### config.mk
export PLATFORM = ihp-sg13g2
export DESIGN_NAME = spi_ecc_rx_flat
export DESIGN_NICKNAME = d
export VERILOG_FILES = /design/src/rtl/spi_ecc_rx_pkg.sv /design/src/rtl/spi_ecc_rx_if.sv /design/src/rtl/spi_ecc_rx_hamming15_11_dec.sv /design/src/rtl/spi_ecc_rx.sv /design/src/flat_wrapper.sv
export SDC_FILE = /design/constraint.sdc
export NUM_CORES = 1
export LEC_CHECK = 0
export ABC_AREA = 1
export BUFFER_PORTS_ARGS = -buffer_cell sg13g2_buf_2
export CAP_MARGIN = 0
export CELL_PAD_IN_SITES_DETAIL_PLACEMENT = 0
export CELL_PAD_IN_SITES_GLOBAL_PLACEMENT = 1
export CORE_ASPECT_RATIO = 2
export CORE_MARGIN = 24
export CORE_UTILIZATION = 42
export CTS_CLUSTER_SIZE = 6
export DETAILED_ROUTE_END_ITERATION = 10
export HOLD_SLACK_MARGIN = 0.03
export PLACE_DENSITY = 0.77
export SLEW_MARGIN = 20
export SYNTH_ARGS = -nofsm -noshare
export SYNTH_HDL_FRONTEND = slang
export SYNTH_SLANG_ARGS = --single-unit
### constraint.sdc
create_clock -name clk -period 1.18 [get_ports clk]
set_input_delay 0.059 -clock clk [delete_from_list [all_inputs] [get_ports clk]]
set_output_delay 0.059 -clock clk [all_outputs]
set_load 0.02 [all_outputs]
### src/rtl/spi_ecc_rx_pkg.sv
// spi_ecc_rx_pkg
//   Shared definitions for the error-correcting SPI link: word/codeword widths,
//   Hamming(15,11) data bit placement and the receive FSM state encoding.
//   Parity bits sit at the power-of-two positions 1, 2, 4 and 8.
//   The data bits fill the remaining positions in ascending order.
package spi_ecc_rx_pkg;

  localparam int DATA_W = 11;
  localparam int CODE_W = 15;
  localparam int SYN_W  = 4;

  // Codeword position (1-based) carrying data bit d[i]
  localparam int DATA_POS [DATA_W] = '{3, 5, 6, 7, 9, 10, 11, 12, 13, 14, 15};

  typedef enum logic [1:0] {
    ST_IDLE    = 2'd0,
    ST_SHIFT   = 2'd1,
    ST_DECODE  = 2'd2,
    ST_WAIT_SS = 2'd3
  } rx_state_t;

endpackage

### src/rtl/spi_ecc_rx_if.sv
// spi_ecc_rx_if
//   Consumer-side bus of the SPI ECC receiver.
//   master : the receiver. It drives data_out, valid, err, frame_err, overrun and busy,
//            and reads ready.
//   slave  : the consumer. It reads the word and the status signals, and drives ready.
interface spi_ecc_rx_if;
  import spi_ecc_rx_pkg::*;

  logic [DATA_W-1:0] data_out;
  logic              valid;
  logic              ready;
  logic              err;
  logic              frame_err;
  logic              overrun;
  logic              busy;

  modport master (
    output data_out, valid, err, frame_err, overrun, busy,
    input  ready
  );

  modport slave (
    input  data_out, valid, err, frame_err, overrun, busy,
    output ready
  );

endinterface

### src/rtl/spi_ecc_rx_hamming15_11_dec.sv
// hamming15_11_dec
//   Purely combinational Hamming(15,11) decoder.
//   code[15:1] : received codeword, indexed by codeword position
//   data[10:0] : corrected data word (d0 taken from position 3)
//   syndrome   : XOR of the positions of all set bits; 0 means clean
//   A nonzero syndrome names the single flipped position, and that bit is inverted.
//   Two flipped bits produce a wrong but plausible syndrome and are miscorrected.
module hamming15_11_dec
  import spi_ecc_rx_pkg::*;
(
  input  logic [CODE_W:1]   code,
  output logic [DATA_W-1:0] data,
  output logic [SYN_W-1:0]  syndrome
);

  logic [CODE_W:1] corrected;

  always_comb begin
    syndrome = '0;
    for (int p = 1; p <= CODE_W; p++) begin
      if (code[p]) syndrome = syndrome ^ p[SYN_W-1:0];
    end
  end

  // A syndrome of zero matches no position, so a clean word passes through unchanged.
  always_comb begin
    corrected = code;
    for (int p = 1; p <= CODE_W; p++) begin
      if (syndrome == p[SYN_W-1:0]) corrected[p] = ~code[p];
    end
  end

  always_comb begin
    data = '0;
    for (int i = 0; i < DATA_W; i++) begin
      data[i] = corrected[DATA_POS[i]];
    end
  end

endmodule

### src/rtl/spi_ecc_rx.sv
// spi_ecc_rx
//   Receive end of the error-correcting SPI link. Oversamples sclk/mosi/ss in the clk
//   domain, shifts one Hamming(15,11) codeword per ss-low window (position 15 first),
//   corrects single-bit errors and offers the 11-bit word on a one-entry valid/ready buffer.
//   Ports:
//     clk        : system clock (rising edge)
//     reset      : asynchronous, active-low
//     sclk/mosi  : serial clock and data from the master (asynchronous to clk)
//     ss         : active-low slave select, one frame per low window
//     bus        : spi_ecc_rx_if.master carrying data_out, valid, ready, err,
//                  frame_err, overrun and busy
//   Parameter SYNC_STAGES (2..4) sets the depth of each input synchronizer.
module spi_ecc_rx
  import spi_ecc_rx_pkg::*;
#(
  parameter int SYNC_STAGES = 2
) (
  input  logic         clk,
  input  logic         reset,
  input  logic         sclk,
  input  logic         mosi,
  input  logic         ss,
  spi_ecc_rx_if.master bus
);

  logic [SYNC_STAGES-1:0] sclk_sync;
  logic [SYNC_STAGES-1:0] mosi_sync;
  logic [SYNC_STAGES-1:0] ss_sync;
  logic                   sclk_dly;
  logic                   sclk_s;
  logic                   mosi_s;
  logic                   ss_s;
  logic                   sclk_rise;

  rx_state_t              state;
  rx_state_t              state_next;
  logic [3:0]             bit_cnt;
  logic [CODE_W:1]        shift_reg;

  logic                   shift_en;
  logic                   frame_abort;
  logic                   load_buf;
  logic                   drop_word;
  logic                   busy_c;

  logic [DATA_W-1:0]      dec_data;
  logic [SYN_W-1:0]       dec_syn;

  logic [DATA_W-1:0]      data_q;
  logic                   valid_q;
  logic                   err_q;
  logic                   frame_err_q;
  logic                   overrun_q;

  // ss resets high so that a reset does not look like a new frame starting.
  always_ff @(posedge clk or negedge reset) begin
    if (!reset) begin
      sclk_sync <= '0;
      mosi_sync <= '0;
      ss_sync   <= '1;
      sclk_dly  <= 1'b0;
    end else begin
      sclk_sync <= {sclk_sync[SYNC_STAGES-2:0], sclk};
      mosi_sync <= {mosi_sync[SYNC_STAGES-2:0], mosi};
      ss_sync   <= {ss_sync[SYNC_STAGES-2:0], ss};
      sclk_dly  <= sclk_s;
    end
  end

  assign sclk_s    = sclk_sync[SYNC_STAGES-1];
  assign mosi_s    = mosi_sync[SYNC_STAGES-1];
  assign ss_s      = ss_sync[SYNC_STAGES-1];
  assign sclk_rise = sclk_s & ~sclk_dly;

  always_ff @(posedge clk or negedge reset) begin
    if (!reset) begin
      state <= ST_IDLE;
    end else begin
      state <= state_next;
    end
  end

  // SHIFT always leaves on the 15th bit, so an ss release seen while in SHIFT is a short frame.
  always_comb begin
    state_next = state;
    case (state)
      ST_IDLE: begin
        if (!ss_s) state_next = ST_SHIFT;
      end
      ST_SHIFT: begin
        if (ss_s) begin
          state_next = ST_IDLE;
        end else if (sclk_rise && bit_cnt == 4'(CODE_W - 1)) begin
          state_next = ST_DECODE;
        end
      end
      ST_DECODE: begin
        state_next = ST_WAIT_SS;
      end
      ST_WAIT_SS: begin
        if (ss_s) state_next = ST_IDLE;
      end
      default: begin
        state_next = ST_IDLE;
      end
    endcase
  end

  // During DECODE, the buffer accepts the new word if it is empty, or if its current word
  // is taken in the same cycle. Otherwise the new word is dropped.
  always_comb begin
    shift_en    = 1'b0;
    frame_abort = 1'b0;
    load_buf    = 1'b0;
    drop_word   = 1'b0;
    busy_c      = 1'b0;
    case (state)
      ST_SHIFT: begin
        busy_c = 1'b1;
        if (ss_s) begin
          frame_abort = 1'b1;
        end else if (sclk_rise) begin
          shift_en = 1'b1;
        end
      end
      ST_DECODE: begin
        busy_c = 1'b1;
        if (!valid_q || bus.ready) begin
          load_buf = 1'b1;
        end else begin
          drop_word = 1'b1;
        end
      end
      default: begin
      end
    endcase
  end

  always_ff @(posedge clk or negedge reset) begin
    if (!reset) begin
      bit_cnt   <= '0;
      shift_reg <= '0;
    end else if (state == ST_IDLE) begin
      bit_cnt <= '0;
    end else if (shift_en) begin
      bit_cnt   <= bit_cnt + 4'd1;
      shift_reg <= {shift_reg[CODE_W-1:1], mosi_s};
    end
  end

  hamming15_11_dec u_dec (
    .code     (shift_reg),
    .data     (dec_data),
    .syndrome (dec_syn)
  );

  // data_out and err keep their last value after the consumer takes the word.
  always_ff @(posedge clk or negedge reset) begin
    if (!reset) begin
      data_q      <= '0;
      valid_q     <= 1'b0;
      err_q       <= 1'b0;
      frame_err_q <= 1'b0;
      overrun_q   <= 1'b0;
    end else begin
      frame_err_q <= frame_abort;
      overrun_q   <= drop_word;
      if (load_buf) begin
        data_q  <= dec_data;
        err_q   <= |dec_syn;
        valid_q <= 1'b1;
      end else if (valid_q && bus.ready) begin
        valid_q <= 1'b0;
      end
    end
  end

  assign bus.data_out  = data_q;
  assign bus.valid     = valid_q;
  assign bus.err       = err_q;
  assign bus.frame_err = frame_err_q;
  assign bus.overrun   = overrun_q;
  assign bus.busy      = busy_c;

endmodule

### src/flat_wrapper.sv
// flat-port wrapper written by rule: the top's interface ports become plain ports
module spi_ecc_rx_flat import spi_ecc_rx_pkg::*;
#(
  parameter int SYNC_STAGES = 2
)
  (clk, reset, sclk, mosi, ss, bus_data_out, bus_valid, bus_err, bus_frame_err, bus_overrun, bus_busy, bus_ready);
  spi_ecc_rx_if bus_i ();
  input  logic clk;
  input  logic reset;
  input  logic sclk;
  input  logic mosi;
  input  logic ss;
  output wire logic [$bits(bus_i.data_out)-1:0] bus_data_out;
  output wire logic [$bits(bus_i.valid)-1:0] bus_valid;
  output wire logic [$bits(bus_i.err)-1:0] bus_err;
  output wire logic [$bits(bus_i.frame_err)-1:0] bus_frame_err;
  output wire logic [$bits(bus_i.overrun)-1:0] bus_overrun;
  output wire logic [$bits(bus_i.busy)-1:0] bus_busy;
  input wire logic [$bits(bus_i.ready)-1:0] bus_ready;
  assign bus_data_out = bus_i.data_out;
  assign bus_valid = bus_i.valid;
  assign bus_err = bus_i.err;
  assign bus_frame_err = bus_i.frame_err;
  assign bus_overrun = bus_i.overrun;
  assign bus_busy = bus_i.busy;
  assign bus_i.ready = bus_ready;
  spi_ecc_rx #(.SYNC_STAGES(SYNC_STAGES)) u_core (.clk(clk), .reset(reset), .sclk(sclk), .mosi(mosi), .ss(ss), .bus(bus_i));
endmodule
### ihp-sg13g2_excerpts/config.mk
# From ihp-sg13g2/config.mk (excerpt)
# A value set with ?= is a default, which the design's own settings replace.
export DONT_USE_CELLS += \
sg13g2_lgcp_1 \
sg13g2_sighold \
sg13g2_slgcp_1 \
sg13g2_dfrbp_2
export IO_PLACER_V ?= Metal2
export IO_PLACER_H ?= Metal3
export CORE_MARGIN ?= 17.5
export PLACE_DENSITY ?= 0.65
export MIN_ROUTING_LAYER    ?= Metal2
export MAX_ROUTING_LAYER    ?= Metal5
### ihp-sg13g2_excerpts/tech.lef
# From ihp-sg13g2/lef/sg13g2_tech.lef (excerpt)
LAYER Metal1
  TYPE ROUTING ;
  DIRECTION HORIZONTAL ;
  PITCH 0.42 ;
  WIDTH 0.16 ;
END Metal1
LAYER Metal2
  TYPE ROUTING ;
  DIRECTION VERTICAL ;
  PITCH 0.48 ;
  WIDTH 0.20 ;
END Metal2
LAYER Metal3
  TYPE ROUTING ;
  DIRECTION HORIZONTAL ;
  PITCH 0.42 ;
  WIDTH 0.20 ;
END Metal3
LAYER Metal4
  TYPE ROUTING ;
  DIRECTION VERTICAL ;
  PITCH 0.48 ;
  WIDTH 0.20 ;
END Metal4
LAYER Metal5
  TYPE ROUTING ;
  DIRECTION HORIZONTAL ;
  PITCH 0.42 ;
  WIDTH 0.20 ;
END Metal5
# From ihp-sg13g2/lef/sg13g2_stdcell.lef (excerpt)
SITE CoreSite
  CLASS CORE ;
  SIZE 0.48 BY 3.78 ;
END CoreSite
### ihp-sg13g2_excerpts/setRC.tcl
# From ihp-sg13g2/setRC.tcl (excerpt)
# kohm/um and pF/um, for estimates until the routed wires are extracted.
set_layer_rc -layer Metal2 -resistance 2.53519E-03 -capacitance 1.69121E-04
set_layer_rc -layer Metal3 -resistance 1.54329E-03 -capacitance 1.82832E-04
set_layer_rc -layer Metal4 -resistance 6.31424E-04 -capacitance 1.66454E-04
set_layer_rc -layer Metal5 -resistance 6.84051E-04 -capacitance 8.57431E-05
set_wire_rc -signal -resistance 2.07259E-03 -capacitance 1.73072E-04
set_wire_rc -clock -resistance 2.48603E-03 -capacitance 1.44812E-04
### ihp-sg13g2_excerpts/cells.lib
/* An excerpt, not the whole library; the values are those that the flow read. Cells: for some kinds
   of gate, the type with the most total area after synthesis of run 1. It also covers part of the
   worst setup path after synthesis of run 1. Delay tables are given for some arcs of that path. The
   other tables are samples, cut to their first index points. Other cells, attributes and tables are
   omitted. */
/* ihp-sg13g2/lib/sg13g2_stdcell_typ_1p20V_25C.lib */
library (sg13g2_stdcell_typ_1p20V_25C) {
  delay_model : table_lookup;
  capacitive_load_unit (1,pf);
  leakage_power_unit : "1pW";
  time_unit : "1ns";
  voltage_unit : "1V";
  nom_temperature : 25;
  nom_voltage : 1.2;
  operating_conditions (sg13g2_stdcell_typ_1p20V_25C) {
    process : 1;
    temperature : 25;
    voltage : 1.2;
  }
  power_lut_template (POWER_7x7ds1) {
    variable_1 : input_transition_time;
    variable_2 : total_output_net_capacitance;
  }
  lu_table_template (TIMING_DELAY_7x7ds1) {
    variable_1 : input_net_transition;
    variable_2 : total_output_net_capacitance;
  }
  power_lut_template (passive_POWER_7x1ds1) {
    variable_1 : input_transition_time;
  }
  cell (sg13g2_buf_16) {
    area : 45.36;
    pin (X) {
      direction : "output";
      function : "A";
      max_capacitance : 4.8;
      timing () {
        related_pin : "A";
        timing_sense : positive_unate;
        timing_type : combinational;
        cell_rise (TIMING_DELAY_7x7ds1) {
          index_1 ("0.0186, 0.0966, 0.174, 0.3294, 0.6408, 1.263, 2.5074");
          index_2 ("0.001, 0.3744, 0.624, 1.0368, 1.728, 2.88, 4.8");
          values ( \
            "0.0559696, 0.129942, 0.174003, 0.246122, 0.366899, 0.567565, 0.901839", \
            "0.09361, 0.168776, 0.212744, 0.284899, 0.405533, 0.606663, 0.940961", \
            "0.118026, 0.195208, 0.238981, 0.311206, 0.431669, 0.632459, 0.966917", \
            "0.153532, 0.234971, 0.278392, 0.350112, 0.470125, 0.670778, 1.00496", \
            "0.20233, 0.294003, 0.336776, 0.408536, 0.527923, 0.72739, 1.06152", \
            "0.267844, 0.375442, 0.419163, 0.490642, 0.60992, 0.808407, 1.14129", \
            "0.357741, 0.487835, 0.534002, 0.609052, 0.728364, 0.926306, 1.25873" \
          );
        }
      }
    }
    pin (A) {
      direction : "input";
      capacitance : 0.0170499;
    }
  }
  cell (sg13g2_dfrbpq_1) {
    area : 48.9888;
    cell_leakage_power : 510.516;
    pin (Q) {
      direction : "output";
      function : "IQ";
      max_capacitance : 0.3;
      timing () {
        related_pin : "CLK";
        timing_sense : non_unate;
        timing_type : rising_edge;
        cell_rise (TIMING_DELAY_7x7ds1) {
          index_1 ("0.0186, 0.0966, 0.174, 0.3294, 0.6408, 1.263, 2.5074");
          index_2 ("0.001, 0.0234, 0.039, 0.0648, 0.108, 0.18, 0.3");
          values ( \
            "0.156312, 0.221556, 0.264872, 0.336742, 0.456284, 0.655461, 0.98727", \
            "0.193883, 0.259702, 0.303134, 0.374646, 0.494267, 0.693571, 1.02603", \
            "0.219552, 0.28525, 0.328671, 0.400172, 0.519756, 0.718981, 1.05283", \
            "0.258003, 0.323679, 0.367198, 0.438686, 0.558207, 0.75734, 1.0894", \
            "0.313349, 0.378983, 0.422406, 0.494019, 0.613563, 0.812697, 1.14462", \
            "0.389671, 0.455303, 0.498808, 0.570266, 0.689911, 0.889149, 1.22102", \
            "0.492522, 0.55849, 0.601935, 0.673454, 0.793027, 0.992345, 1.32417" \
          );
        }
      }
    }
    pin (CLK) {
      direction : "input";
      capacitance : 0.00276968;
      internal_power () {
        rise_power (passive_POWER_7x1ds1) {
          index_1 ("0.0186, 0.0966");
          values ( \
            "0.0110468, 0.0106605" \
          );
        }
      }
    }
    pin (D) {
      direction : "input";
      capacitance : 0.00141962;
    }
    pin (RESET_B) {
      direction : "input";
      capacitance : 0.00508666;
    }
    ff (IQ,IQN) {
      clear : "RESET_B'";
      clocked_on : "CLK";
      next_state : "D";
    }
  }
  cell (sg13g2_nand2_1) {
    area : 7.2576;
    cell_leakage_power : 81.2456;
    pin (Y) {
      direction : "output";
      function : "!(A*B)";
      max_capacitance : 0.3;
      internal_power () {
        related_pin : "B";
        rise_power (POWER_7x7ds1) {
          index_1 ("0.0186, 0.0966, 0.174");
          index_2 ("0.001, 0.0234");
          values ( \
            "0.00191815, 0.00206323", \
            "0.00176814, 0.00192937", \
            "0.00188254, 0.00186873" \
          );
        }
      }
    }
    pin (A) {
      direction : "input";
      capacitance : 0.00288593;
    }
    pin (B) {
      direction : "input";
      capacitance : 0.00297812;
    }
  }
  cell (sg13g2_nand3_1) {
    area : 9.072;
    pin (Y) {
      direction : "output";
      function : "!(A*B*C)";
      max_capacitance : 0.3;
      timing () {
        related_pin : "A";
        timing_sense : negative_unate;
        timing_type : combinational;
        cell_rise (TIMING_DELAY_7x7ds1) {
          index_1 ("0.0186, 0.0966, 0.174, 0.3294, 0.6408, 1.263, 2.5074");
          index_2 ("0.001, 0.0234, 0.039, 0.0648, 0.108, 0.18, 0.3");
          values ( \
            "0.0256186, 0.0893872, 0.132626, 0.204086, 0.323584, 0.523091, 0.854981", \
            "0.0492942, 0.132368, 0.176997, 0.248766, 0.368561, 0.568178, 0.900278", \
            "0.0610425, 0.166523, 0.216295, 0.290763, 0.410918, 0.610094, 0.942383", \
            "0.0764684, 0.219743, 0.282208, 0.3685, 0.496372, 0.6983, 1.03041", \
            "0.093772, 0.296743, 0.380926, 0.493789, 0.64748, 0.868578, 1.20932", \
            "0.109851, 0.394886, 0.516224, 0.669968, 0.874703, 1.14801, 1.53438", \
            "0.116703, 0.512206, 0.685813, 0.909425, 1.19502, 1.56868, 2.06045" \
          );
        }
      }
    }
    pin (A) {
      direction : "input";
      capacitance : 0.00287977;
    }
    pin (B) {
      direction : "input";
      capacitance : 0.00300949;
    }
    pin (C) {
      direction : "input";
      capacitance : 0.00297917;
    }
  }
  cell (sg13g2_xnor2_1) {
    area : 14.5152;
    cell_leakage_power : 194.767;
    pin (Y) {
      direction : "output";
      function : "!(A^B)";
      max_capacitance : 0.3;
    }
    pin (A) {
      direction : "input";
      capacitance : 0.00562179;
    }
    pin (B) {
      direction : "input";
      capacitance : 0.00508831;
    }
  }
}
### Cells and area after synthesis of run 1, for the excerpt's cell types

Instances and area:

| cell type | count | area of all instances (µm²) |
|---|---|---|
| dfrbpq_1 | 43 | 2106.5 |
| nand2_1 | 75 | 544.3 |
| xnor2_1 | 24 | 348.4 |
| nand3_1 | 25 | 226.8 |
| buf_16 | 1 | 45.4 |
| other types (21) | 103 | 947.0 |
| total | 271 | 4218.4 |

### Cell delays on the worst setup path before layout of run 1

Ideal clock, no wire load.

| launch | value |
|---|---|
| path type | register to register |
| launch clock arrival | 0.0000 ns |

Arc by arc:

| cell type | pins | edges | slew at the input (ns) | fanout | load capacitance (pF) | cell delay (ns) | output arrival (ns) |
|---|---|---|---|---|---|---|---|
| dfrbpq_1 | CLK to Q | rise to rise | 0.0000 | 1 | 0.0173 | 0.1948 | 0.1948 |
| buf_16 | A to X | rise to rise | 0.0798 | 8 | 0.0372 | 0.0928 | 0.2876 |
| xnor2_1 | B to Y | rise to rise | 0.0260 | 1 | 0.0056 | 0.0850 | 0.3727 |
| xnor2_1 | A to Y | rise to rise | 0.0831 | 1 | 0.0056 | 0.1128 | 0.4855 |
| xnor2_1 | A to Y | rise to rise | 0.0863 | 10 | 0.0395 | 0.3075 | 0.7930 |
| inv_4 | A to Y | rise to fall | 0.3495 | 2 | 0.0139 | 0.0725 | 0.8655 |
| buf_8 | A to X | fall to fall | 0.0595 | 10 | 0.0291 | 0.0925 | 0.9580 |
| nand3_1 | B to Y | fall to rise | 0.0278 | 1 | 0.0057 | 0.0464 | 1.0045 |
| nand2_2 | A to Y | rise to fall | 0.0478 | 1 | 0.0028 | 0.0399 | 1.0444 |
| nand3_1 | A to Y | fall to rise | 0.0271 | 1 | 0.0029 | 0.0339 | 1.0783 |
| nand2_1 | A to Y | rise to fall | 0.0407 | 1 | 0.0014 | 0.0385 | 1.1168 |

| at the end point | value |
|---|---|
| data arrival time | 1.1168 ns |
| data required time | 1.0602 ns |
| path slack | -0.0566 ns |

==> results of run 1 <==
-- synth_stat cells (all sizes together) --
cell type,n,share of area (%)
a21oi,3,0.65
a22oi,2,0.51
and3,1,0.30
buf,10,3.7
dfrbpq,43,50
inv,23,3.1
mux2,1,0.43
nand2,80,14
nand2b,1,0.22
nand3,25,5.4
nand4,10,2.6
nor2,21,4.0
nor2b,2,0.43
nor3,4,0.86
nor4,1,0.26
o21ai,13,2.8
xnor2,24,8.3
xor2,7,2.4
-- cells by family (layout without fill, tap and decap cells) --
| group | Yosys count | in the layout |
|---|---|---|
| buf+inv | 33 | 131 |
| mux | 1 | 1 |
| compound gates | 18 | 18 |
| flops | 43 | 43 |
| simple gates | 145 | 145 |
| xor+xnor | 31 | 31 |
-- worst max path at each step --
| stage | cells past startpoint | slack [ns] | from | to |
|---|---|---|---|---|
| global route | 12 | -0.23 | u_core.shift_reg[11]$_DFFE_PN0P_ | u_core.bus.data_out[6]$_DFFE_PN0P_ |
| CTS | 9 | -0.07 | u_core.shift_reg[11]$_DFFE_PN0P_ | u_core.bus.data_out[2]$_DFFE_PN0P_ |
| finish | 12 | -0.16 | u_core.shift_reg[11]$_DFFE_PN0P_ | u_core.bus.data_out[4]$_DFFE_PN0P_ |
| floorplan | 10 | -0.02 | u_core.shift_reg[11]$_DFFE_PN0P_ | u_core.bus.data_out[4]$_DFFE_PN0P_ |
| detailed placement | 9 | -0.10 | u_core.shift_reg[13]$_DFFE_PN0P_ | u_core.bus.data_out[1]$_DFFE_PN0P_ |
| global placement | 9 | -0.08 | u_core.shift_reg[13]$_DFFE_PN0P_ | u_core.bus.data_out[1]$_DFFE_PN0P_ |
-- per-stage QoR --
step / instance area (sq um) / power (mW)
after floorplan: 4230 / 3.54
after global placement: 4710 / 4.19
after detailed placement: 4710 / 4.21
after CTS: 5020 / 5.06
after global routing: 5150 / 5.58
final: 5150 / 5.26
-- metal layers --
| layer | vias to the layer above | GRT usage (%) |
|---|---|---|
| Metal1 | 1096 | - |
| Metal2 | 858 | 15.5 |
| Metal3 | 56 | 5.76 |
| Metal4 | 0 | 0.496 |
| Metal5 | - | 0 |
-- repair_timing --
item	CTS	global route
pin swaps	13	19
resized for setup	13	15
setup endpoints to repair	12	17
setup buffers	5	8
hold buffers	3	1
hold endpoints to repair	3	1
-- final cells by class --
cell class | instances | share of cell area [%]
sequential | 43 | 41.2
multi-input combinational | 195 | 36.4
timing repair buffer | 92 | 16.3
clock buffer | 11 | 2.82
inverter | 23 | 2.71
clock inverter | 5 | 0.529
-- where the power goes --
part | internal [mW] | switching [mW]
logic | 1.10 | 1.31
registers | 2.12 | 0.0859
clock network | 0.312 | 0.335
total | 3.54 | 1.73
==> flow_metrics.py, run 1 <==
metrics = {
    "yosys": {
        "yosys.area_share.simple_pct": 28.2,
        "synth-seq-area-share_pct": 49.9,
        "syn-num-nets": 277,
        "synth_compound_area_share_pct": 3.96,
        "ys_types": 26,
        "synthesis.area_sq_um": 4220,
        "synth_xor_area_share_pct": 10.7,
        "syn_inst": 271,
        "synth_comb_area_leader": "simple AND/OR/NAND/NOR gates",
        "synth_seq_cells": 43,
        "ys_warn_count": 1,
        "avgSynthCellArea_sq_um": 15.6,
        "synth.mux.area_fraction_pct": 0.430,
    },
    "setup_path": {
        "r2r_start": "u_core.shift_reg[11]$_DFFE_PN0P_",
        "crit_family": "simple AND/OR/NAND/NOR gates",
        "cp-start-kind": "flip-flop",
        "reg2reg_depth": 12,
        "critPathKind": "flip-flop to flip-flop",
        "slowest_delay_ns": 0.21,
        "cp.required_ns": 1.29,
        "r2r_slack_ns": -0.16,
        "path_buf_inv": 2,
        "cp_cell_sequence": "buf_1 -> buf_2 -> xor2_1 -> nand2_1 -> nand2_2 -> nand2_1 -> nand2_2 -> nor2_2 -> nand3_1 -> nand2_2 -> nand3_1 -> nand2_1",
        "endpoint_kind": "flip-flop",
        "cp_slowest_cell": "dfrbpq_2",
        "crit_fanout": 6,
        "arrival_ns": 1.44,
        "r2r_end": "u_core.bus.data_out[4]$_DFFE_PN0P_",
    },
    "sta": {
        "fin_skew_ns": 0.00413,
        "fin_setup_tns_ns": -1.48,
        "relSlewSlack_pct": 89.7,
        "setup_ws_ns": -0.156,
        "fin_crit_sh_pct": 113,
        "fmax_mhz": 748,
        "holdWs_ns": 0.0763,
        "rsz0062_at_grt": "true",
        "tightest_slew_ns": 0.259,
        "min_period_ns": 1.34,
        "final-max-slew-violation-count": 0,
        "drv_fanout": 0,
        "hold_viol": 0,
        "setup_viol": 12,
    },
    "routing": {
        "wl_per_cell_um": 21.8,
        "metal4_length_um": 399,
        "top_layer": "Metal4",
        "vias_per_cell": 5.45,
        "drtIter0Drc": 126,
        "wirelength_metal2_um": 5200,
        "dr_wl_metal3_um": 2440,
        "drc": 0,
        "drt-pass1-iter-count": 4,
        "routed_wl_um": 8040,
        "num_vias": 2010,
        "ant_nets": 0,
    },
    "die": {
        "start_util_pct": 43.9,
        "ioPinCount": 22,
        "die_h_um": 190,
        "die-area_sq_um": 22600,
        "taps": 0,
        "core_area_sq_um": 9600,
        "die_w_um": 119,
        "rows": 36,
    },
    "finish": {
        "final_cell_count_no_fill": 369,
        "n_antenna_cell": 0,
        "utilization_pct": 53.6,
        "multi_input_area_sq_um": 1870,
        "regArea_sq_um": 2120,
        "nFillCells": 590,
        "nNetsFinal": 370,
        "largest_reg_flops": 15,
        "final_common_cell": "nand2_1",
        "layout_common_cells": "nand2_1 (65), buf_1 (56), dfrbpq_1 (34), buf_2 (29), inv_1 (26)",
        "drive_gt1_share_pct": 20.9,
        "syn2layout_area_growth_pct": 22.0,
    },
    "clocking": {
        "cts_tree": "built",
        "clockBufferDepth": 2,
        "clock_sinks": 43,
        "clockRootBuffer": "buf_4",
        "clock_latency_ns": 0.22,
        "htreeDepth": 3,
        "numCtsBuffers": 9,
        "clk_pin_slew_ns": 0.05,
    },
    "power_and_ir_drop": {
        "pwr_density_cell_nw_per_um2": 1020,
        "leakage_nw": 297,
        "vdd_ir_drop_max_uv": 11600,
    },
    "outcome": {
        "status": "complete, but fails checks",
        "violations": "negative setup slack",
    },
    "place": {
        "gp_congestion": 0.468,
        "hpwlAfterDp_um": 6320,
        "place_ws_ns": -0.103,
        "portBuffers": 21,
        "dp_cells": 336,
    },
    "global_route": {
        "grt_start_max_net_pins": 9,
        "grt_remaining_overflow": 0,
        "grt_pass1_wl_um": 12600,
        "grt_pass1_vias": 1954,
        "grt_usage_pct": 5.15,
        "antenna_found_initial": 0,
    },
    "min_path": {
        "hold_class": "input pin to async pin",
    },
    "run": {
        "maxCapViolations": 0,
    },
}
No activity file was read; power rests on OpenSTA's default activity.
==> run 2, diff against run 1 <==
--- a/config.mk
+++ b/config.mk
@@ -5,19 +5,19 @@
 export SDC_FILE = /design/constraint.sdc
 export NUM_CORES = 1
 export LEC_CHECK = 0
-export ABC_AREA = 1
 export BUFFER_PORTS_ARGS = -buffer_cell sg13g2_buf_2
 export CAP_MARGIN = 0
 export CELL_PAD_IN_SITES_DETAIL_PLACEMENT = 0
 export CELL_PAD_IN_SITES_GLOBAL_PLACEMENT = 1
 export CORE_ASPECT_RATIO = 2
 export CORE_MARGIN = 24
-export CORE_UTILIZATION = 42
+export CORE_UTILIZATION = 44
 export CTS_CLUSTER_SIZE = 6
 export DETAILED_ROUTE_END_ITERATION = 10
 export HOLD_SLACK_MARGIN = 0.03
-export PLACE_DENSITY = 0.77
+export PLACE_DENSITY = 0.76
 export SLEW_MARGIN = 20
 export SYNTH_ARGS = -nofsm -noshare
 export SYNTH_HDL_FRONTEND = slang
+export SYNTH_HIERARCHICAL = 1
 export SYNTH_SLANG_ARGS = --single-unit
==> run 2 against run 1 <==
Compared with the run above: the run still ends with negative setup slack unresolved; cell count shrank 29%; area after synthesis shrank 7.6%; via count shrank 28%; largest cell class unchanged.
==> flow_metrics.py, run 2 <==
metrics = {
    "finish": {
        "largest_reg_flops": 15,
        "drive_gt1_share_pct": 28.4,
        "utilization_pct": 55.1,
        "n_antenna_cell": 0,
        "multi_input_area_sq_um": 1670,
        "final_common_cell": "buf_1",
        "nFillCells": 464,
        "layout_common_cells": "buf_1 (42), dfrbpq_1 (36), buf_2 (29), xnor2_1 (25), mux2_1 (22)",
        "syn2layout_area_growth_pct": 20.4,
        "regArea_sq_um": 2120,
        "nNetsFinal": 262,
    },
    "routing": {
        "metal4_length_um": 67,
        "drt-pass1-iter-count": 4,
        "drtIter0Drc": 64,
        "drc": 0,
        "wirelength_metal2_um": 3980,
        "routed_wl_um": 6150,
        "wl_per_cell_um": 23.5,
        "dr_wl_metal3_um": 2100,
        "num_vias": 1455,
        "vias_per_cell": 5.57,
        "ant_nets": 0,
    },
    "sta": {
        "relSlewSlack_pct": 90.8,
        "fin_skew_ns": 0.00516,
        "holdWs_ns": 0.0691,
        "hold_viol": 0,
        "drv_fanout": 0,
        "fin_crit_sh_pct": 116,
        "setup_viol": 12,
        "rsz0062_at_grt": "true",
        "min_period_ns": 1.36,
        "setup_ws_ns": -0.185,
        "final-max-slew-violation-count": 0,
        "tightest_slew_ns": 0.230,
        "fmax_mhz": 733,
    },
    "place": {
        "hpwlAfterDp_um": 4870,
        "place_ws_ns": -0.178,
        "gp_congestion": 0.464,
        "portBuffers": 21,
    },
    "global_route": {
        "grt_usage_pct": 4.41,
        "antenna_found_initial": 0,
        "grt_pass1_wl_um": 9820,
        "grt_start_max_net_pins": 9,
        "grt_pass1_vias": 1476,
        "grt_remaining_overflow": 0,
    },
    "power_and_ir_drop": {
        "seq_power_share_pct": 60.1,
        "leakage_nw": 267,
        "internal_power_mw": 2.73,
        "clock_power_share_pct": 18.5,
        "sw_frac_of_total_pct": 20.3,
        "switchingPower_mw": 0.697,
        "pwr_density_cell_nw_per_um2": 731,
        "vdd_ir_drop_max_uv": 2830,
        "finalPower_mw": 3.43,
        "pwr-share-comb_pct": 21.5,
    },
    "die": {
        "die_h_um": 181,
        "taps": 0,
        "rows": 34,
        "start_util_pct": 45.8,
        "core_area_sq_um": 8510,
        "ioPinCount": 22,
        "die_w_um": 115,
        "die-area_sq_um": 20700,
    },
    "clocking": {
        "clockBufferDepth": 2,
        "htreeDepth": 3,
        "clockRootBuffer": "buf_4",
        "clk_pin_slew_ns": 0.04,
        "numCtsBuffers": 9,
        "clock_latency_ns": 0.23,
        "cts_tree": "built",
        "clock_sinks": 43,
    },
    "yosys": {
        "synth.mux.area_fraction_pct": 16.4,
        "synth_xor_area_share_pct": 11.9,
        "yosysTopAreaCellShare_pct": 54.1,
        "post-synth-top-count-cell": "dfrbpq_1",
        "synth_comb_area_leader": "multiplexers",
        "avgSynthCellArea_sq_um": 22.5,
        "ys_warn_count": 5,
        "syn-num-nets": 179,
        "synthesis.area_sq_um": 3900,
        "synth-main-ff-cell": "dfrbpq_1",
        "syn_inst": 173,
        "synth_top_cells_by_area": "dfrbpq_1 (54%), mux2_1 (10%), xnor2_1 (9.3%)",
        "synth_compound_area_share_pct": 2.05,
        "synth_common_cells": "dfrbpq_1 (43), xnor2_1 (25), mux2_1 (22), mux2_2 (12), nand3_1 (10)",
        "synth_seq_cells": 43,
        "synth-seq-area-share_pct": 54.1,
        "yosysTopAreaCell": "dfrbpq_1",
        "ys_types": 29,
        "yosys.area_share.simple_pct": 11.7,
    },
    "setup_path": {
        "critPathKind": "flip-flop to flip-flop",
        "arrival_ns": 1.47,
        "cp.required_ns": 1.29,
        "reg2reg_depth": 8,
        "crit_fanout": 8,
        "r2r_slack_ns": -0.18,
        "r2r_start": "u_core/shift_reg[7]$_DFFE_PN0P_",
        "endpoint_kind": "flip-flop",
        "r2r_end": "u_core/bus.data_out[5]$_DFFE_PN0P_",
        "cp-start-kind": "flip-flop",
    },
    "min_path": {
        "hold_class": "input pin to async pin",
    },
    "outcome": {
        "status": "complete, but fails checks",
        "violations": "negative setup slack",
    },
    "run": {
        "maxCapViolations": 0,
    },
}
[run 2: cell count changes in the layout (fill, tap and decap cells not counted), sizes merged, moves of 12 or more]
cell	delta
buf	-15
inv	-19
mux2	+33
nand2	-76
nand3	-15
nor2	-12
o21ai	-13
[run 2: how the worst max path moves through the flow]
stage                                                 from  cells after the start                                  end  slack [ns]
after floorplan           u_core/shift_reg[15]$_DFFE_PN0P_                      7  u_core/bus.data_out[10]$_DFFE_PN0P_       -0.19
after global placement    u_core/shift_reg[15]$_DFFE_PN0P_                      7   u_core/bus.data_out[4]$_DFFE_PN0P_       -0.17
after detailed placement  u_core/shift_reg[15]$_DFFE_PN0P_                      8   u_core/bus.data_out[5]$_DFFE_PN0P_       -0.18
after CTS                 u_core/shift_reg[15]$_DFFE_PN0P_                      9   u_core/bus.data_out[7]$_DFFE_PN0P_       -0.18
after global routing       u_core/shift_reg[7]$_DFFE_PN0P_                      8   u_core/bus.data_out[0]$_DFFE_PN0P_       -0.29
final                      u_core/shift_reg[7]$_DFFE_PN0P_                      8   u_core/bus.data_out[5]$_DFFE_PN0P_       -0.18
[run 2: cells by family (layout without fill, tap and decap cells)]
group                     count (synthesis)  in the layout
buffers and inverters                     9             97
and+or+nand+nor                          48             48
xor gates and xnor gates                 32             32
AOI/OAI and AO/OA                         7              7
muxes                                    34             34
DFF                                      43             43
[run 2: metrics by stage]
step                cells  instance area [sq um]  setup TNS [ns]
floorplan             173                   3920           -1.65
global placement      234                   4370           -1.62
detailed placement    234                   4370           -1.83
CTS                   259                   4660           -1.89
global route          261                   4690           -3.07
finish                261                   4690           -1.93
[run 2: layout make-up]
class	instances	share of cell area (%)
Clock inverter	5	0.580
Timing Repair Buffer	77	14.8
Sequential cell	43	45.2
Inverter	4	0.735
Multi-Input combinational cell	121	35.6
Clock buffer	11	3.09
[run 2: routing by layer]
metal	track usage (%)	part of all wire, %	up-vias
Metal1	-	-	798
Metal2	13.1	65	631
Metal3	5.29	34	26
Metal4	0	1.1	0
Metal5	0	0	-
[run 2: repair_timing]
item,CTS,global route
setup buffers,5,2
hold buffers,4,0
endpoints found under the hold margin,4,0
endpoints found under the setup margin,12,12
pin swaps,5,19
gates resized for setup,5,5
[run 2: worst max-delay path, stage by stage, from the launching register on]
cell	delay, ns
dfrbpq_2	0.20
xnor2_1	0.10
xnor2_1	0.15
xnor2_1	0.15
xor2_1	0.20
buf_8	0.12
nand3_1	0.09
xnor2_1	0.11
mux2_1	0.12
[run 2: power groups by stage]
stage / clock (mW) / sequential (mW) / combinational, mW
finish: 0.634 / 2.06 / 0.737
global route: 0.714 / 2.06 / 0.797
CTS: 0.658 / 2.06 / 0.700
detailed placement: 0 / 2.08 / 0.651
global placement: 0 / 2.08 / 0.638
floorplan: 0 / 2.09 / 0.387
==> run 3, diff against run 2 <==
--- a/config.mk
+++ b/config.mk
@@ -5,17 +5,18 @@
 export SDC_FILE = /design/constraint.sdc
 export NUM_CORES = 1
 export LEC_CHECK = 0
-export BUFFER_PORTS_ARGS = -buffer_cell sg13g2_buf_2
+export ABC_CLOCK_PERIOD_IN_PS = 1180
 export CAP_MARGIN = 0
 export CELL_PAD_IN_SITES_DETAIL_PLACEMENT = 0
 export CELL_PAD_IN_SITES_GLOBAL_PLACEMENT = 1
 export CORE_ASPECT_RATIO = 2
 export CORE_MARGIN = 24
-export CORE_UTILIZATION = 44
+export CORE_UTILIZATION = 47
 export CTS_CLUSTER_SIZE = 6
 export DETAILED_ROUTE_END_ITERATION = 10
+export DONT_BUFFER_PORTS = 1
 export HOLD_SLACK_MARGIN = 0.03
-export PLACE_DENSITY = 0.76
+export PLACE_DENSITY = 0.77
 export SLEW_MARGIN = 20
 export SYNTH_ARGS = -nofsm -noshare
 export SYNTH_HDL_FRONTEND = slang
==> run 3 against run 2 <==
Compared with the run above: the flow still finishes with violations (negative setup slack); sequential power is essentially flat; register-to-register slack worse by 0.03 ns; combinational power up 9.0%; count of clock-buffer cells in the layout shrank 2; global-route usage about the same; via count down 1.7%; hold slack better by 0.13 ns; sequential share of layout area increased by 1.4 points; highest routed layer unchanged.
==> flow_metrics.py, run 3 (synthesis gave the netlist of run 2 again) <==
metrics = {
    "setup_path": {
        "worst-path-stages": 11,
        "critPathKind": "flip-flop to flip-flop",
        "r2r_start": "u_core/shift_reg[7]$_DFFE_PN0P_",
        "crit_fanout": 8,
        "reg2reg_depth": 11,
        "cpMostUsedCell": "xnor2_1",
        "arrival_ns": 1.51,
        "endpoint_kind": "flip-flop",
        "cp.required_ns": 1.29,
        "crit_end": "u_core/bus.data_out[0]$_DFFE_PN0P_",
        "crit_family": "XOR/XNOR gates",
        "slowest_delay_ns": 0.20,
        "cp-start-kind": "flip-flop",
        "r2r_end": "u_core/bus.data_out[0]$_DFFE_PN0P_",
        "path_buf_inv": 4,
        "crit_path_start": "u_core/shift_reg[7]$_DFFE_PN0P_",
        "cp_cell_sequence": "xnor2_1 -> xnor2_1 -> buf_1 -> xnor2_1 -> xor2_1 -> buf_8 -> inv_8 -> buf_8 -> nand3_1 -> xnor2_1 -> mux2_1",
        "r2r_slack_ns": -0.22,
        "cp_slowest_cell": "dfrbpq_2",
    },
    "sta": {
        "rsz0062_at_grt": "true",
        "final-max-slew-violation-count": 0,
        "relSlewSlack_pct": 89.8,
        "tightest_slew_ns": 0.256,
        "fin_crit_sh_pct": 118,
        "setup_viol": 12,
        "min_period_ns": 1.40,
        "setup_ws_ns": -0.216,
        "fin_skew_ns": 0.00563,
        "hold_viol": 0,
        "fmax_mhz": 716,
        "fin_setup_tns_ns": -2.02,
        "drv_fanout": 0,
        "holdWs_ns": 0.196,
    },
    "finish": {
        "regArea_sq_um": 2120,
        "drive_gt1_share_pct": 22.4,
        "largest_reg_flops": 15,
        "utilization_pct": 56.8,
        "multi_input_area_sq_um": 1690,
        "final_common_cell": "buf_1",
        "n_antenna_cell": 0,
        "syn2layout_area_growth_pct": 16.9,
        "layout_common_cells": "buf_1 (49), dfrbpq_1 (34), xnor2_1 (25), mux2_1 (22), mux2_2 (12)",
        "nFillCells": 423,
        "final_area_sq_um": 4560,
        "nNetsFinal": 248,
    },
    "die": {
        "die-area_sq_um": 19900,
        "rows": 33,
        "die_h_um": 177,
        "die_w_um": 112,
        "taps": 0,
        "start_util_pct": 48.6,
        "core_area_sq_um": 8020,
        "ioPinCount": 22,
    },
    "routing": {
        "drtIter0Drc": 44,
        "num_vias": 1430,
        "routed_wl_um": 6080,
        "drc": 0,
        "drt-pass1-iter-count": 4,
        "ant_nets": 0,
        "vias_per_cell": 5.84,
        "wl_per_cell_um": 24.8,
    },
    "min_path": {
        "hold_class": "flip-flop to flip-flop",
    },
    "global_route": {
        "use_metal2_pct": 12.6,
        "grt_pass1_vias": 1388,
        "use_metal3_pct": 5.71,
        "grt_busiest_layer": "Metal2",
        "antenna_found_initial": 0,
        "grt_usage_pct": 4.37,
        "grt_remaining_overflow": 0,
        "grt_pass1_wl_um": 9150,
        "use_metal4_pct": 0,
        "grt_start_max_net_pins": 44,
    },
    "clocking": {
        "clockRootBuffer": "buf_4",
        "numCtsBuffers": 9,
        "clock_sinks": 43,
        "htreeDepth": 3,
        "cts_tree": "built",
        "clockBufferDepth": 2,
        "clk_pin_slew_ns": 0.04,
        "clock_latency_ns": 0.23,
    },
    "power_and_ir_drop": {
        "vdd_ir_drop_max_uv": 8140,
        "pwr_density_cell_nw_per_um2": 763,
        "leakage_nw": 245,
    },
    "place": {
        "hpwlAfterDp_um": 4350,
        "place_ws_ns": -0.200,
        "place_area_sq_um": 4120,
        "portBuffers": 0,
        "gp_congestion": 0.501,
    },
    "outcome": {
        "status": "complete, but fails checks",
        "violations": "negative setup slack",
    },
    "run": {
        "maxCapViolations": 0,
    },
}
[run 3: changes by cell type in the layout (fill, tap and decap cells not counted), sizes merged]
| cell | change |
|---|---|
| dlygate4sd3 | +1 |
| buf | -17 |
[run 3: through the flow]
| step | std cells | power, mW |
|---|---|---|
| after floorplan | 173 | 2.48 |
| after global placement | 206 | 2.71 |
| after detailed placement | 206 | 2.73 |
| after CTS | 229 | 3.44 |
| after global routing | 245 | 3.62 |
| final | 245 | 3.48 |
[run 3: worst register-to-register path, stage by stage (launching register included)]
cell      delay (ns)
dfrbpq_2        0.20
xnor2_1         0.10
xnor2_1         0.13
buf_1           0.10
xnor2_1         0.10
xor2_1          0.11
buf_8           0.11
inv_8           0.03
buf_8           0.06
nand3_1         0.11
xnor2_1         0.12
mux2_1          0.11
[run 3: layout make-up]
type | instances | share of cell area, %
Sequential cell | 43 | 46.6
Multi-Input combinational cell | 121 | 37.1
Timing Repair Buffer | 63 | 12.1
Clock buffer | 9 | 2.87
Inverter | 4 | 0.756
Clock inverter | 5 | 0.597
[run 3: worst min-delay path by stage]
stage | startpoint | to | slack (ns) | depth (start not counted)
3_5_place_dp | mosi | u_core/mosi_sync[0]$_DFF_PN0_ | 0.09 | 0
4_1_cts | u_core/sclk_sync[0]$_DFF_PN0_ | u_core/sclk_sync[1]$_DFF_PN0_ | 0.20 | 0
2_1_floorplan | mosi | u_core/mosi_sync[0]$_DFF_PN0_ | 0.09 | 0
6_report | u_core/sclk_sync[0]$_DFF_PN0_ | u_core/sclk_sync[1]$_DFF_PN0_ | 0.20 | 0
5_1_grt | sclk | u_core/sclk_sync[0]$_DFF_PN0_ | 0.18 | 1
3_3_place_gp | mosi | u_core/mosi_sync[0]$_DFF_PN0_ | 0.09 | 0
[run 3: report_power, final]
group	internal (mW)	total, mW	switching (mW)
clock network	0.292	0.608	0.315
logic	0.420	0.803	0.382
registers	2.04	2.07	0.0289
[run 3: timing repair]
item | in CTS | in global routing
pin swaps | 11 | 15
resized for setup | 8 | 4
endpoints found under the hold margin | 48 | 0
hold buffers | 5 | 0
setup endpoints to repair | 12 | 12
setup buffers | 4 | 8
[run 3: routing by layer]
layer   vias to the layer above  wire length [um]
Metal1                      771                 -
Metal2                      633              3720
Metal3                       26              2260
Metal4                        0                94
Metal5                        -                 0
